[src/rtl/mac_scheduler_if.sv]
// Handshake and sequencing bundle between the MAC scheduler and the equalizer datapath.
// "master" is the scheduler side; "slave" is the sample source / datapath side.
interface mac_scheduler_if #(
  parameter int unsigned TAPS  = 64,
  parameter int unsigned BANDS = 8
);
  localparam int unsigned TapW  = $clog2(TAPS);
  localparam int unsigned BandW = $clog2(BANDS);

  logic             in_valid;
  logic             in_ready;
  logic             shift_en;
  logic [TapW-1:0]  tap_addr;
  logic [BandW-1:0] band_sel;
  logic             clk_enable;
  logic             phase_0;
  logic             phase_last;
  logic             out_strobe;
  logic [BandW-1:0] out_band;
  logic             busy;

  modport master (
    input  in_valid,
    output in_ready, shift_en, tap_addr, band_sel, clk_enable,
           phase_0, phase_last, out_strobe, out_band, busy
  );

  modport slave (
    output in_valid,
    input  in_ready, shift_en, tap_addr, band_sel, clk_enable,
           phase_0, phase_last, out_strobe, out_band, busy
  );
endinterface

[src/rtl/mac_scheduler.sv]
// Sequencer for the shared equalizer MAC: accepts a sample, walks every tap of every band,
// then a single drain cycle commits the last band's accumulator.
module mac_scheduler #(
  parameter int unsigned TAPS  = 64,
  parameter int unsigned BANDS = 8
) (
  input logic             clk_i,
  input logic             rst_ni,
  mac_scheduler_if.master sched
);
  localparam int unsigned TapW  = $clog2(TAPS);
  localparam int unsigned BandW = $clog2(BANDS);

  localparam logic [TapW-1:0]  TapLast  = TapW'(TAPS - 1);
  localparam logic [TapW-1:0]  TapOne   = TapW'(1);
  localparam logic [BandW-1:0] BandLast = BandW'(BANDS - 1);
  localparam logic [BandW-1:0] BandOne  = BandW'(1);

  typedef enum logic [1:0] {StIdle, StRun, StDrain} state_e;

  state_e           state_q;
  logic [TapW-1:0]  tap_q;
  logic [BandW-1:0] band_q;
  logic [BandW-1:0] out_band_q;
  logic             clk_en_q;
  logic             phase_0_q;
  logic             phase_last_q;
  logic             strobe_q;
  logic             busy_q;
  logic             commit;

  // Every phase_0 closes the previous band, except the very first tap of band 0.
  assign commit = phase_0_q && !(state_q == StRun && band_q == '0);

  always_ff @(posedge clk_i or negedge rst_ni) begin
    if (!rst_ni) begin
      state_q      <= StIdle;
      tap_q        <= '0;
      band_q       <= '0;
      out_band_q   <= '0;
      clk_en_q     <= 1'b0;
      phase_0_q    <= 1'b0;
      phase_last_q <= 1'b0;
      strobe_q     <= 1'b0;
      busy_q       <= 1'b0;
    end else begin
      strobe_q <= commit;
      // band_q is 0 in DRAIN, so this wraps naturally to BANDS-1 there.
      if (commit) out_band_q <= band_q - BandOne;

      unique case (state_q)
        StIdle: begin
          if (sched.in_valid) begin
            state_q      <= StRun;
            tap_q        <= '0;
            band_q       <= '0;
            clk_en_q     <= 1'b1;
            phase_0_q    <= 1'b1;
            phase_last_q <= (TapLast == '0);
            busy_q       <= 1'b1;
          end
        end
        StRun: begin
          tap_q        <= tap_q + TapOne;
          phase_0_q    <= (tap_q == TapLast);
          phase_last_q <= ((tap_q + TapOne) == TapLast);
          if (tap_q == TapLast) begin
            band_q <= band_q + BandOne;
            if (band_q == BandLast) begin
              state_q  <= StDrain;
              clk_en_q <= 1'b0;
            end
          end
        end
        StDrain: begin
          state_q   <= StIdle;
          phase_0_q <= 1'b0;
          busy_q    <= 1'b0;
        end
        default: state_q <= StIdle;
      endcase
    end
  end

  assign sched.in_ready   = (state_q == StIdle);
  // Gated by reset so a sample held during reset is not reported as shifted in.
  assign sched.shift_en   = sched.in_ready && sched.in_valid && rst_ni;
  assign sched.tap_addr   = tap_q;
  assign sched.band_sel   = band_q;
  assign sched.clk_enable = clk_en_q;
  assign sched.phase_0    = phase_0_q;
  assign sched.phase_last = phase_last_q;
  assign sched.out_strobe = strobe_q;
  assign sched.out_band   = out_band_q;
  assign sched.busy       = busy_q;
endmodule

[src/flat_wrapper.sv]
// flat-port wrapper written by rule: the top's interface ports become plain ports
module mac_scheduler_flat 
#(
  parameter int unsigned TAPS  = 64,
  parameter int unsigned BANDS = 8
)
  (clk_i, rst_ni, sched_in_valid, sched_in_ready, sched_shift_en, sched_tap_addr, sched_band_sel, sched_clk_enable, sched_phase_0, sched_phase_last, sched_out_strobe, sched_out_band, sched_busy);
  mac_scheduler_if #(.TAPS(TAPS), .BANDS(BANDS)) sched_i ();
  input logic clk_i;
  input logic rst_ni;
  input wire logic [$bits(sched_i.in_valid)-1:0] sched_in_valid;
  output wire logic [$bits(sched_i.in_ready)-1:0] sched_in_ready;
  output wire logic [$bits(sched_i.shift_en)-1:0] sched_shift_en;
  output wire logic [$bits(sched_i.tap_addr)-1:0] sched_tap_addr;
  output wire logic [$bits(sched_i.band_sel)-1:0] sched_band_sel;
  output wire logic [$bits(sched_i.clk_enable)-1:0] sched_clk_enable;
  output wire logic [$bits(sched_i.phase_0)-1:0] sched_phase_0;
  output wire logic [$bits(sched_i.phase_last)-1:0] sched_phase_last;
  output wire logic [$bits(sched_i.out_strobe)-1:0] sched_out_strobe;
  output wire logic [$bits(sched_i.out_band)-1:0] sched_out_band;
  output wire logic [$bits(sched_i.busy)-1:0] sched_busy;
  assign sched_i.in_valid = sched_in_valid;
  assign sched_in_ready = sched_i.in_ready;
  assign sched_shift_en = sched_i.shift_en;
  assign sched_tap_addr = sched_i.tap_addr;
  assign sched_band_sel = sched_i.band_sel;
  assign sched_clk_enable = sched_i.clk_enable;
  assign sched_phase_0 = sched_i.phase_0;
  assign sched_phase_last = sched_i.phase_last;
  assign sched_out_strobe = sched_i.out_strobe;
  assign sched_out_band = sched_i.out_band;
  assign sched_busy = sched_i.busy;
  mac_scheduler #(.TAPS(TAPS), .BANDS(BANDS)) u_core (.clk_i(clk_i), .rst_ni(rst_ni), .sched(sched_i));
endmodule
[config.mk]
export PLATFORM = asap7
export DESIGN_NAME = mac_scheduler_flat
export DESIGN_NICKNAME = d
export VERILOG_FILES = /design/src/rtl/mac_scheduler_if.sv /design/src/rtl/mac_scheduler.sv /design/src/flat_wrapper.sv
export SDC_FILE = /design/constraint.sdc
export NUM_CORES = 1
export LEC_CHECK = 0
export ABC_AREA = 1
export BUFFER_PORTS_ARGS = -buffer_cell BUFx2_ASAP7_75t_R
export CAP_MARGIN = 5
export CORE_UTILIZATION = 37
export CORNER = TC
export CTS_CLUSTER_DIAMETER = 5
export DETAILED_ROUTE_END_ITERATION = 12
export PLACE_DENSITY_LB_ADDON = 0.2
export REMOVE_ABC_BUFFERS = 1
export SETUP_SLACK_MARGIN = 40.0
export SKIP_LAST_GASP = 1
export SYNTH_ARGS = -nofsm -noshare
export SYNTH_HDL_FRONTEND = slang
export SYNTH_SLANG_ARGS = --single-unit
[constraint.sdc]
# times in ps, capacitances in fF
create_clock -name clk_i -period 222 [get_ports clk_i]
set_input_delay 11.1 -clock clk_i [delete_from_list [all_inputs] [get_ports clk_i]]
set_output_delay 11.1 -clock clk_i [all_outputs]
set_load 1 [all_outputs]
---- Yosys cells after proc, flatten, opt, wreduce, memory -nomap -nowiden ----
Index checks and enable logic that the tools add are counted.
storage, ports and cells
  input port bits ......................... 3
  output and inout bits ................... 19
  word-level logic and storage cells ...... 53
  register bits after elaboration ......... 19
operators by class
  equality and inequality tests ........... 8
  mux-type cells .......................... 17
  reductions and logical operators ........ 16
  $add $sub $neg .......................... 3
operators by type and width
  operator               count
  $eq A6 B6 Y1 const B   2
  $pmux W6 S2            1
  $add A6 B1 Y6 const B  1
  $mux W2                3
  $mux W3                2
  $mux W6                1
  $ne A2 B2 Y1 const B   3
  $pmux W1 S2            3
  $pmux W3 S2            1
  $reduce_and A2 Y1      3
  $reduce_and A3 Y1      2
  $logic_and A1 B1 Y1    4
  $mux W1                4
  $pmux W2 S2            1
  $reduce_and A4 Y1      1
  $reduce_bool A2 Y1     2
  $add A3 B1 Y3 const B  1
  $eq A3 B3 Y1 const B   1
  $logic_not A3 Y1       1
  $pmux W1 S3            1
  $reduce_bool A3 Y1     1
  $sub A3 B1 Y3 const B  1
  $eq A2 B1 Y1 const B   1
  $eq A2 B2 Y1 const B   1
  2 further kinds        2

---- Depth between registers and ports, before layout ----
Gate-level depths: netlist of run 1.
  word-level depth ........................ 4
  depth in mapped cells ................... 7
  mapped depth without buffers ............ 7

---- Worst setup path after synthesis of run 1 ----
OpenSTA, ideal clock, no wires.
  path type ............................... register to register
  start point ............................. register u_core.state_q[0]
  end point ............................... register u_core.band_q[0] (netlist: u_core.sched.band_sel[0])
  slack ................................... 2.7 ps
  arrival time ............................ 197.1 ps
  setup time .............................. 22.2 ps
  clock period less this slack ............ 219.3 ps
  required time ........................... 199.8 ps
  cell stages (with the launch flop) ...... 7
  cells stage by stage .................... DFFASRHQNx1 > NOR2x2 > INVx6 > NOR2x2 > AOI21x1 > NOR2x1 > NOR2x1
on the way
  word-level cells in the longest chain between the ends .. 3
  elaborated cells between the ends (all ways) .. 7
  those cells by class .................... eq/ne (3); mux (1); reduce/logical (3)
ends and longest elaborated chain
  what                                                                        RTL line             source
  from (decl)                                                                 mac_scheduler.sv:21  state_e state_q;
  from (signal assigned)                                                      mac_scheduler.sv:37  state_q <= StIdle;
  from (signal assigned)                                                      mac_scheduler.sv:54  state_q <= StRun;
  from (signal assigned)                                                      mac_scheduler.sv:70  state_q <= StDrain;
  $eq A2 B1 Y1 / $logic_not A2 Y1 (equally long branches)                     mac_scheduler.sv:51  unique case (state_q)
  $ne A2 B2 Y1 (no source line) / $reduce_bool A2 Y1 (equally long branches)  --
  $reduce_and A3 Y1 (no source line)                                          --
  to (signal assigned)                                                        mac_scheduler.sv:68  band_q <= band_q + BandOne;
  to (decl)                                                                   mac_scheduler.sv:23  logic [BandW-1:0] band_q;
Parallel ways exist; a longest one is shown, timed or not.
A chain may end at the register's enable or synchronous reset.

---- Worst setup path after layout of run 1 ----
  start point ............................. register u_core.state_q[1]
  end point ............................... output port sched_shift_en
on the way
  word-level cells in the longest chain between the ends .. 3
ends and longest elaborated chain
  what                              RTL line             source
  $logic_not A2 Y1                  mac_scheduler.sv:85  assign sched.in_ready = (state_q == StIdle);
  $logic_and A1 B1 Y1 (2 in a row)  mac_scheduler.sv:87  assign sched.shift_en = sched.in_ready && sched.in_valid && rst_ni;
  to (decl)                         flat_wrapper.sv:13   output wire logic [$bits(sched_i.shift_en)-1:0] sched_shift_en;
Every way passes these cells.

==> summary.md, run 1 <==
The run finished with clean final reports. The mapped netlist covers 15.2 sq um. The post-synthesis instance total was 109; the last weighted congestion value of the routability-driven placer was 0.495. The most critical setup path has its startpoint at u_core.state_q[1]$_DFFE_PN0P_. Clock-pin slew was measured on the worst setup and hold paths at 33 ps. In the synthesized netlist, the cells that appear most often are INVx1_ASAP7_75t_R, DFFASRHQNx1_ASAP7_75t_R, OAI21x1_ASAP7_75t_R. TritonCTS built the clock tree. The count of pins on the block boundary came out at 22.

The signal on the critical path passes through BUFx3 -> AND2x4 -> AND3x1 -> BUFx3. In this run the worst setup path terminates at sched_shift_en. Mean number of vias per cell: 5.09.

At the placement stage, the worst setup path has a slack of 2.74 ps. Fill cells in the final layout number 228. The run gives 19 um as the sum of M4 wire segment lengths after detailed routing.

In this run the core area contains 23 standard-cell rows. In this design, the stage delay of the slowest critical-path cell is 77 ps. The startpoint of the most critical register-to-register path was u_core.state_q[0]$_DFFE_PN0P_. The total area inside the core boundary comes to 39.6 sq um. Counting cells, the worst reg-to-reg path comes to 6. Path type of the worst min-delay path: input port to async pin. The number of levels in the clock H-tree came out at 1.

The growth of design area from synthesis to finish is 54.9%. Once routing completed, OpenROAD measured the worst setup slack at 0.0612 ps. Power consumption: 0.459 mW.

The count of cells in the finished layout, fillers not included, comes to 237. In this run, the number of DRC markers left after iteration 0 of detailed routing was 10. The logs give 0 for the final hold violation count and 70.6 sq um for the die area. The kind of launch point of the worst setup path is a flop. For this run, the leading register cell type out of synthesis is DFFASRHQNx1_ASAP7_75t_R.

The worst-margin pin slew was 59.8 ps. For the number of max-cap violations, the log shows 0. The number of slew-limit violations in the final report was 0; the all-layer global routing usage was 5.79%.

The run gives 4510 MHz as the maximum clock frequency. Of all cell types, the one taking the most synthesized area is DFFASRHQNx1_ASAP7_75t_R. The detailed router put a total of 115 um of wire on M2.

The register bit count reported by yosys is 19, and the count of buffering cells on the critical path with inverters included is 2. The tools report the end of the worst register-to-register path as u_core.sched.phase_last$_DFFE_PN0P_. The run gives 1 as the total of warnings raised by yosys.

By instance count, the leading cell after synthesis is INVx1_ASAP7_75t_R. In the final design database the tool counted 195 nets. For the DRC violation count after routing, the log shows 0. Largest buffer count on any clock path: 2. Setup violations remaining at the end of the flow were counted as 0. The master of the slowest instance on the critical path is DFFASRHQNx1_ASAP7_75t_R. The via count of the first global-routing pass was 1159; the peak fanout along the critical path was 2. Adding up every negative setup slack in the final design gives 0 ps.

The logs give 165 um for the routed wire length on M3 and 20 for the largest net degree at the start of global routing. In the final layout, the share of cells above drive strength 1 is 47.6%. After detailed routing, the average wire length per cell comes to 1.31 um.

For the post-route antenna net violation count, the log shows 0. Counting tap cells, the placed design contains a total of 201 instances. The power per cell area was 19500 nW/um^2; the total of buffers placed on input and output ports was 21. The number of antenna diodes is 0, and the share of the synthesized area in the top cell type is 47.5%. The die extent in y is 8.40 um.

The run gives 3.82 ps as the maximum clock skew at final layout. The total overflow reported by the global router was 0. In this run the clock root is driven by a BUFx2_ASAP7_75t_R.

The logs give 3 for the number of buffers inserted during clock tree synthesis and 1206 for the total number of vias. Once layout is complete, the utilization of the core stands at 59.4%. The logs give 2 for the first-pass iteration count of the detailed router and 46 ps for the clock insertion delay at the later pin of the skew report. Measured against its own limit, the worst slew margin works out to 81.3%. Counting distinct cell types in the post-synthesis netlist gives 24. For the global-route wire length before repair, the log shows 517 um. The peak supply drop was 4.40 mV.

The tree built by TritonCTS fans out to 19 sinks. The cell that appears most often on the critical path is BUFx3_ASAP7_75t_R. For the worst setup path, the data arrival time is 211 ps. Grouping stages by cell kind, the critical path spends the most delay in flip-flops. In this run the static leakage power is 21.4 nW. The share of flip-flops with an asynchronous set or reset was 100%; the required time at the endpoint of the critical path was 211 ps. The critical path is of the flop to output port type.

Dividing the final minimum period by the clock period gives 100%. The tools report the reg-to-reg setup timing slack as 6 ps. By area the synthesized netlist is led by DFFASRHQNx1_ASAP7_75t_R, OAI21x1_ASAP7_75t_R, INVx1_ASAP7_75t_R, AO21x1_ASAP7_75t_R, NOR2x1_ASAP7_75t_R. The placed wire-length estimate after detailed placement came out at 222 um.

Setup repair after global routing could not meet its margin everywhere. Once the floorplan was initialized, standard cells occupied 38.3% of the core. The die is 8.40 um wide.

The routed wire length is 310 um, and the sequential area share after synthesis is 47.5%. STA classifies the critical path endpoint as an output port. Subtracting the final worst setup slack from the clock period gives 222 ps. After synthesis, the mean cell area works out to 0.139 sq um.

Count of cell instances traversed by the critical path: 4.
cell usage in the layout, fill, tap and decap left out:
| cell type | count |
|---|---|
| AND2x2_ASAP7_75t_R | 2 |
| AND2x4_ASAP7_75t_R | 2 |
| AND3x1_ASAP7_75t_R | 3 |
| AND3x4_ASAP7_75t_R | 1 |
| AND4x2_ASAP7_75t_R | 1 |
| AO21x1_ASAP7_75t_R | 8 |
| AO21x2_ASAP7_75t_R | 2 |
| AOI21x1_ASAP7_75t_R | 4 |
| AOI22x1_ASAP7_75t_R | 1 |
| BUFx2_ASAP7_75t_R | 20 |
| BUFx3_ASAP7_75t_R | 39 |
| BUFx6f_ASAP7_75t_R | 8 |
| DFFASRHQNx1_ASAP7_75t_R | 19 |
| INVx1_ASAP7_75t_R | 13 |
| INVx2_ASAP7_75t_R | 7 |
| INVx3_ASAP7_75t_R | 2 |
| INVx4_ASAP7_75t_R | 1 |
| INVx6_ASAP7_75t_R | 1 |
| NAND2x1_ASAP7_75t_R | 6 |
| NAND2x2_ASAP7_75t_R | 1 |
| NOR2x1_ASAP7_75t_R | 9 |
| NOR2x2_ASAP7_75t_R | 2 |
| NOR3x1_ASAP7_75t_R | 3 |
| OA21x2_ASAP7_75t_R | 2 |
| OAI21x1_ASAP7_75t_R | 12 |
| OAI22x1_ASAP7_75t_R | 1 |
| OR3x1_ASAP7_75t_R | 1 |
| OR5x1_ASAP7_75t_R | 1 |
| TIEHIx1_ASAP7_75t_R | 19 |
power breakdown:
group | switching [mW] | internal [mW] | leakage, nW
registers | 0.0262 | 0.129 | 3.22
logic | 0.123 | 0.130 | 17.9
clock network | 0.0314 | 0.0184 | 0.273
worst min-delay path by stage:
stage	startpoint	to	slack, ps	depth (start not counted)
3_5_place_dp	rst_ni	u_core.sched.out_strobe$_DFF_PN0_	38	2
4_1_cts	sched_in_valid	u_core.sched.busy$_DFFE_PN0P_	13	4
2_1_floorplan	rst_ni	u_core.sched.band_sel[0]$_DFFE_PN0P_	-10	0
6_report	rst_ni	u_core.sched.out_strobe$_DFF_PN0_	12	4
5_1_grt	sched_in_valid	u_core.sched.busy$_DFFE_PN0P_	14	4
3_3_place_gp	rst_ni	u_core.sched.out_strobe$_DFF_PN0_	38	2
cells by family after synthesis:
group           after synthesis  share of synthesized area [%]
flops                        19                           47.5
compound gates               30                           21.3
other cells                   1                          0.288
simple gates                 32                           21.4
buf+inv                      27                           9.42
metrics by stage:
stage / cell area (sq um) / hold slack [ps]
4_1_cts: 22.7 / 13.0
5_1_grt: 23.5 / 14.2
6_report: 23.5 / 11.7
3_3_place_gp: 19.5 / 38.0
3_5_place_dp: 19.5 / 38.3
2_1_floorplan: 15.7 / -10.1
flip-flops by register name (all words and copies together) (netlist names):
name and count:
u_core.sched.tap_addr 6, u_core.sched.band_sel 3, u_core.sched.out_band 3, u_core.state_q 2, u_core.sched.busy 1, u_core.sched.clk_enable 1
u_core.sched.out_strobe 1, u_core.sched.phase_0 1, u_core.sched.phase_last 1
repair_timing:
item / 4_1_cts / 5_1_grt
hold endpoints to repair: 21 / 0
resized for setup: 25 / 6
pin swaps: 9 / 10
hold buffers: 3 / 0
endpoints found under the setup margin: 26 / 29
setup buffers: 21 / 8
worst reg2reg max path, stage by stage (launching register included):
cell                     delay, ps
DFFASRHQNx1_ASAP7_75t_R         67
BUFx3_ASAP7_75t_R               28
NOR2x2_ASAP7_75t_R              18
INVx6_ASAP7_75t_R               13
AOI21x1_ASAP7_75t_R             32
NAND2x1_ASAP7_75t_R             25
OAI21x1_ASAP7_75t_R             16
per-layer routing:
metal | up-vias | track usage [%] | share of wire [%]
M6 | 0 | 0 | 0
M2 | 669 | 11.5 | 37
M7 | - | 0 | 0
M4 | 14 | 1.98 | 6.1
M1 | 488 | - | -
M5 | 0 | 1.95 | 3.2
M3 | 35 | 12.7 | 53
cell type report:
class                           instances  area (sq um)  area share (%)
Tie cell                               19         0.831            3.54
Tap cell                               46          1.34            5.71
Multi-Input combinational cell         62          6.75            28.7
Sequential cell                        19          7.20            30.7
Clock buffer                            4         0.292            1.24
Timing Repair Buffer                   63          5.74            24.5
Inverter                               24          1.33            5.65
No activity file was read; power rests on OpenSTA's default activity.
==> run 2, diff against run 1 <==
--- a/config.mk
+++ b/config.mk
@@ -10,3 +10,3 @@
 export CAP_MARGIN = 5
-export CORE_UTILIZATION = 37
+export CORE_UTILIZATION = 49
 export CORNER = TC
--- a/constraint.sdc
+++ b/constraint.sdc
@@ -4,2 +4,2 @@
 set_output_delay 11.1 -clock clk_i [all_outputs]
-set_load 1 [all_outputs]
+set_load 0.5 [all_outputs]
==> summary.md, run 2 (same netlist as run 1, synthesis figures left out) <==
The die extent in x was 7.56 um; the die area was 57.2 sq um. The layout cell share with drive strength beyond 1 was 44.0%. For the routed wire length, the log shows 294 um.

The critical path class was flop to output port. The worst hold path belongs to the class input port to async pin. The run finished with clean final reports. The count of pins on the block boundary is 22, and the clock transition at the registers of the reported paths is 32 ps.

The worst-margin pin slew is 55.8 ps, and the worst slew margin relative to its limit is 82.6%. Together, buffers and inverters on the worst path number 2. The global-route wire length before repair is 470 um, and the maximum clock frequency is 4540 MHz. Sum of M4 wire segment lengths after detailed routing: 23 um. The run gives 209 ps as the signal arrival time at the worst endpoint. Summing over every cut layer, the via total after detailed routing is 1205. Clock skew on the completed layout was measured at 3.68 ps. The clock insertion delay at the later pin of the skew report is 46 ps, and the count of routing violations after the opening detailed-route iteration is 11. Setup violations remaining at the end of the flow were counted as 0. The number of max-cap violations is 0. The kind of cell with the highest combined delay along the critical path is flip-flops. Of the total power, the share spent switching nets is 38.7%. Largest net degree at the start of global routing: 20. The final cell count without fillers was 224; the delay of the slowest cell on the worst path was 77 ps.

The run gives 107 um as the wire length on M2. The DRC violation count after routing is 0, and the sequential cell fraction of total power is 35.4%. The library cell used most frequently in the layout, excluding fill and tap cells, is BUFx3_ASAP7_75t_R.

The initial cell density of the core came out at 51.0%. The signal on the critical path passes through BUFx3 -> AND2x4 -> AND3x1 -> BUFx3. Setup repair after global routing could not meet its margin everywhere. For the final hold violation count, the log shows 0. TritonCTS built the clock tree. The die extent in y was 7.56 um. The tools report the worst slack on hold paths as 11.8 ps.

In this run, placement finished with an instance count of 195. In the final timing run, aggregate negative setup slack is 0 ps. The tools report the standby leakage power as 19.0 nW.

The worst setup path is launched from a flop. The analysis attributes to net switching a power of 0.171 mW. The first detailed-routing pass took 2 iterations. After floorplanning, the core was divided into 20 placement rows. Data on the critical path is required at its endpoint by 211 ps. The number of flip-flops in the largest register is 6, and the minimum period implied by the final worst setup slack is 220 ps. In the layout the commonest cells are BUFx3_ASAP7_75t_R, BUFx2_ASAP7_75t_R, DFFASRHQNx1_ASAP7_75t_R, TIEHIx1_ASAP7_75t_R, INVx1_ASAP7_75t_R. Global routing used 6.23% of the available tracks across all layers. The number of levels in the clock H-tree is 1.

Routed length per instance: 1.31 um. Mean number of vias per cell: 5.38. Along the worst path, the maximum fanout reaches 3. The peak supply drop was 11.8 mV; the period utilization was 99.2%. The total of buffers placed on input and output ports works out to 21.

The core box area was 29.7 sq um; the number of antenna diodes was 0. The most common cell type on the critical path was BUFx3_ASAP7_75t_R. The logs give 0.441 mW for the power consumption and 0.490 for the last weighted congestion value of the routability-driven placer.

The run gives 1100 as the via count of the first global-routing pass. The internal power was 0.270 mW; the routed wire length on M3 was 151 um. Master of the slowest instance on the critical path: DFFASRHQNx1_ASAP7_75t_R. The longest clock path from root to sink contains 2 buffers.

Combinational logic is responsible for 53.5% of the overall power. Number of slew-limit violations in the final report: 0. Counting every sink on the clock net gives 19. The tree is rooted in a BUFx2_ASAP7_75t_R. The reg-to-reg setup timing slack came out at 2 ps. Growth of design area from synthesis to finish: 47.1%. The placed wire-length estimate after detailed placement is 210 um. Total overflow reported by the global router: 0. STA classifies the critical path endpoint as an output port. For the post-route antenna net violation count, the log shows 0. Clock tree synthesis inserted a total of 3 buffers. The final-stage net count came out at 188. The power per cell area was 19800 nW/um^2. The tools report the share of total power in the clock network as 11.1%.
[run 2: cell types whose count changed in the layout (fill, tap and decap cells not counted), sizes merged]
cell	change
BUF	-7
[run 2: final timing paths]
check                                               startpoint                              endpoint  depth (start not counted)
max                              u_core.state_q[0]$_DFFE_PN0P_                        sched_shift_en                          4
min                                                     rst_ni  u_core.sched.out_band[2]$_DFFE_PN0P_                          4
max reg2reg                      u_core.state_q[0]$_DFFE_PN0P_  u_core.sched.band_sel[0]$_DFFE_PN0P_                          6
min reg2reg                u_core.sched.clk_enable$_DFFE_PN0P_   u_core.sched.clk_enable$_DFFE_PN0P_                          1
max in group asynchronous                               rst_ni  u_core.sched.tap_addr[2]$_DFFE_PN0P_                          4
min in group clk_i                              sched_in_valid         u_core.sched.busy$_DFFE_PN0P_                          4
[run 2: through the flow]
step                      area, sq um  worst slack (ps)  util [%]
after floorplan                  15.7              2.70         -
after global placement           19.3              9.25      64.8
after detailed placement         19.3              4.67      64.8
after CTS                        21.4              2.36      71.9
after global routing             22.3             -2.37      75.0
final                            22.3              1.69      75.0
[run 2: cell type report]
cell class	count	area [sq um]
clock buffers	4	0.292
fillers	156	7.44
inverters	24	1.27
multi-input cells	62	6.75
flip-flops and latches	19	7.20
well taps	40	1.17
tie cells	19	0.831
repair buffers	56	4.80
[run 2: power by group through the flow]
| stage | clock network [mW] | logic, mW | registers [mW] |
|---|---|---|---|
| 2_1_floorplan | 0 | 0.124 | 0.165 |
| 3_3_place_gp | 0 | 0.191 | 0.160 |
| 3_5_place_dp | 0 | 0.191 | 0.161 |
| 4_1_cts | 0.0499 | 0.221 | 0.157 |
| 5_1_grt | 0.0522 | 0.248 | 0.158 |
| 6_report | 0.0489 | 0.236 | 0.156 |
[run 2: metal layers]
layer / global-route usage, % / vias to the layer above / part of all wire, %
M7: 0 / - / 0
M6: 0 / 0 / 0
M5: 2.26 / 0 / 4.1
M4: 1.85 / 16 / 7.8
M3: 12.8 / 59 / 51
M2: 13.6 / 656 / 36
M1: - / 474 / -
[run 2: worst min-delay path, delay by kind of cell]
family / cells / cell delay [ps]
buffers and inverters: 4 / 82
[run 2: what timing repair did]
item | CTS | global route
hold endpoints to repair | 21 | 0
pin swaps | 7 | 5
setup endpoints to repair | 26 | 30
hold buffers | 3 | 0
resized for setup | 15 | 3
setup buffers | 13 | 9
==> run 3, diff against run 2 <==
Settings changed: REMOVE_ABC_BUFFERS 1 to default.
==> summary.md, run 3 (same netlist as run 1, synthesis figures left out) <==
The tools report the startpoint of the most critical register-to-register path as u_core.state_q[1]$_DFFE_PN0P_. After detailed routing, the total wire length is 303 um. The register with the most flip-flops in the layout has 6 of them. The setup path with the least slack is of type flop to output port. Of the total power, combinational logic draws 56.2%. Setup slack on the worst reg-to-reg path comes out at 5 ps. STA classifies the critical path startpoint as a flop. TritonCTS built the clock tree. In the finished design, the share of the clock period the worst path needs comes to 99.9%. In the final design database the tool counted 194 nets. The worst setup slack before clock tree synthesis is 4.44 ps. In this run the critical register-to-register path is captured at u_core.sched.tap_addr[2]$_DFFE_PN0P_. The first-pass iteration count of the detailed router came out at 2.

The signal arrival time at the worst endpoint was 211 ps; the power per cell area was 20400 nW/um^2. The worst pin sits at a relative slew slack of 73.2%. The row count came out at 20. Setup repair after global routing could not meet its margin everywhere. The run gives 0 as the number of antenna diodes. The critical path goes through BUFx3 -> AND2x4 -> AND3x1 -> BUFx3. The library cell used most frequently in the layout, excluding fill and tap cells, is BUFx3_ASAP7_75t_R. The library cells used most frequently in the layout, excluding fill and tap cells, are BUFx3_ASAP7_75t_R, DFFASRHQNx1_ASAP7_75t_R, TIEHIx1_ASAP7_75t_R.

Relative to the synthesized area, the layout overhead comes to 51.3%. Across the run, the number of max-cap violations was 0. The critical path contains buffers and inverters numbering 2 combined.

Global routing finished with a remaining overflow of 0. The number of levels in the clock H-tree was 1. The run gives 0.289 mW as the internal power. The tree is rooted in a BUFx2_ASAP7_75t_R.

The run gives 3 as the number of buffers inserted during clock tree synthesis. The kind of cell with the highest combined delay along the critical path is flip-flops. For this design the static power due to leakage is 20.3 nW. The share of total power in the clock network was 10.6%.

The worst-margin pin slew was 85.6 ps; the clock transition at the registers of the reported paths was 33 ps. 22 I/O pins were placed. The total clock sinks was 19; the layout cell share with drive strength beyond 1 was 46.3%. Buffers placed on the I/O ports in this run total 21. The path class of the tightest hold or removal check is input port to async pin. The final hold violation count was 0; the die extent in x was 7.56 um. Layer with the highest usage: M3. Proportion of total power due to net switching: 38.3%. The floorplan step defined a die boundary enclosing 57.2 sq um. The first global-routing pass estimated 474 um of wire. The layout filler cell count was 141; the number of cell instances on the worst register-to-register path was 4. At the later pin of the worst-skew pair, clock insertion delay measures 47 ps.

The placed instances occupy a cell area of 19.4 sq um. The placed wire-length estimate after detailed placement is 211 um. Data on the critical path is required at its endpoint by 211 ps. The routed length per instance came out at 1.32 um. The M3 track demand over resource in global routing was 13.6%. The last weighted congestion value of the routability-driven placer came out at 0.492. The logs give 0 for the number of slew-limit violations in the final report and 22.9 sq um for the design area.

The run gives 1144 as the via count of the first global-routing pass. Measured along the y axis, the die boundary spans 7.56 um. The tightest hold path in the finished design has a slack of 9.54 ps.

No sink is reached through more buffers than the 2 on the longest clock path. In this run the worst path has a maximum fanout of 3. The slowest stage of the critical path is the DFFASRHQNx1_ASAP7_75t_R cell.

The delay of the slowest cell on the worst path came out at 76 ps. The peak supply drop came out at 11.7 mV. The first routing iteration left 3 violations. The DRC violation count after routing was 0. Setup slack closes at 0.163 ps. For the all-layer global routing usage, the log shows 6.37%. Setup violations remaining at the end of the flow were counted as 0.

STA classifies the critical path endpoint as an output port. For this design the total switching power over the nets is 0.180 mW. For the final database, setup skew stands at 4.35 ps.

The most numerous cell type found on the critical path is BUFx3_ASAP7_75t_R. The logs give 33.2% for the sequential cell fraction of total power and 1258 for the total number of vias. Global-route track usage on M2: 12.8%. The total area inside the core boundary comes to 29.7 sq um.

The largest net degree at the start of global routing came out at 20. The run finished with clean final reports. The logs give 0 for the post-route antenna net violation count and 51.0% for the initial cell density of the core. The maximum clock frequency is 4510 MHz, and the M4 usage in global routing is 1.57%. The mean number of vias per cell is 5.47, and the minimum period implied by the final worst setup slack is 222 ps.
run 3: changes by cell type in the layout (fill, tap and decap cells not counted), sizes merged:
cell  previous run  this run
BUF             60        66
run 3: what timing repair did:
action / in CTS / in global routing
pin swaps: 5 / 8
setup endpoints to repair: 27 / 30
endpoints found under the hold margin: 21 / 0
gates cloned: 0 / 0
resized for setup: 10 / 15
setup buffers: 17 / 10
hold buffers: 3 / 0
run 3: layout make-up:
type                            instances  area, sq um  area share, %
Sequential cell                        19         7.20           31.4
Tie cell                               19        0.831           3.62
Clock buffer                            4        0.292           1.27
Multi-Input combinational cell         62         6.62           28.9
Tap cell                               40         1.17           5.09
Timing Repair Buffer                   62         5.51           24.0
Inverter                               24         1.31           5.72
run 3: routing by layer:
layer | part of all wire [%] | vias up | wire, um
M1 | - | 486 | -
M2 | 35 | 683 | 105
M3 | 52 | 71 | 157
M4 | 9.6 | 18 | 29
M5 | 3.6 | 0 | 11
M6 | 0 | 0 | 0
M7 | 0 | - | 0
run 3: per-stage QoR:
step | instances | utilization [%] | TNS, ps | power, mW
finish | 230 | 77.1 | 0 | 0.469
global route | 230 | 77.1 | -7.28 | 0.484
CTS | 220 | 72.9 | 0 | 0.434
detailed placement | 196 | 65.1 | 0 | 0.353
global placement | 196 | 65.1 | 0 | 0.351
floorplan | 127 | - | 0 | 0.294
run 3: how the worst max path moves through the flow:
stage                                               from                                   end  slack, ps  cells past startpoint
CTS                        u_core.state_q[0]$_DFFE_PN0P_                        sched_shift_en        0.5                      4
global placement           u_core.state_q[1]$_DFFE_PN0P_   u_core.sched.clk_enable$_DFFE_PN0P_          7                      6
global route               u_core.state_q[0]$_DFFE_PN0P_                        sched_shift_en         -6                      4
floorplan                  u_core.state_q[1]$_DFFE_PN0P_  u_core.sched.band_sel[0]$_DFFE_PN0P_          4                      7
finish                     u_core.state_q[0]$_DFFE_PN0P_                        sched_shift_en        0.2                      4
detailed placement  u_core.sched.tap_addr[0]$_DFFE_PN0P_  u_core.sched.band_sel[0]$_DFFE_PN0P_          4                      6
run 3: power groups by stage:
| stage | Clock [mW] | Combinational, mW | Sequential, mW |
|---|---|---|---|
| 2_1_floorplan | 0 | 0.133 | 0.160 |
| 3_3_place_gp | 0 | 0.191 | 0.160 |
| 3_5_place_dp | 0 | 0.192 | 0.161 |
| 4_1_cts | 0.0501 | 0.230 | 0.154 |
| 5_1_grt | 0.0537 | 0.274 | 0.157 |
| 6_report | 0.0496 | 0.264 | 0.156 |
run 3: worst register-to-register path: stages, from the launching register on:
cell	delay [ps]
DFFASRHQNx1_ASAP7_75t_R	77
INVx4_ASAP7_75t_R	17
AO21x1_ASAP7_75t_R	51
AO21x1_ASAP7_75t_R	34
AND2x2_ASAP7_75t_R	22
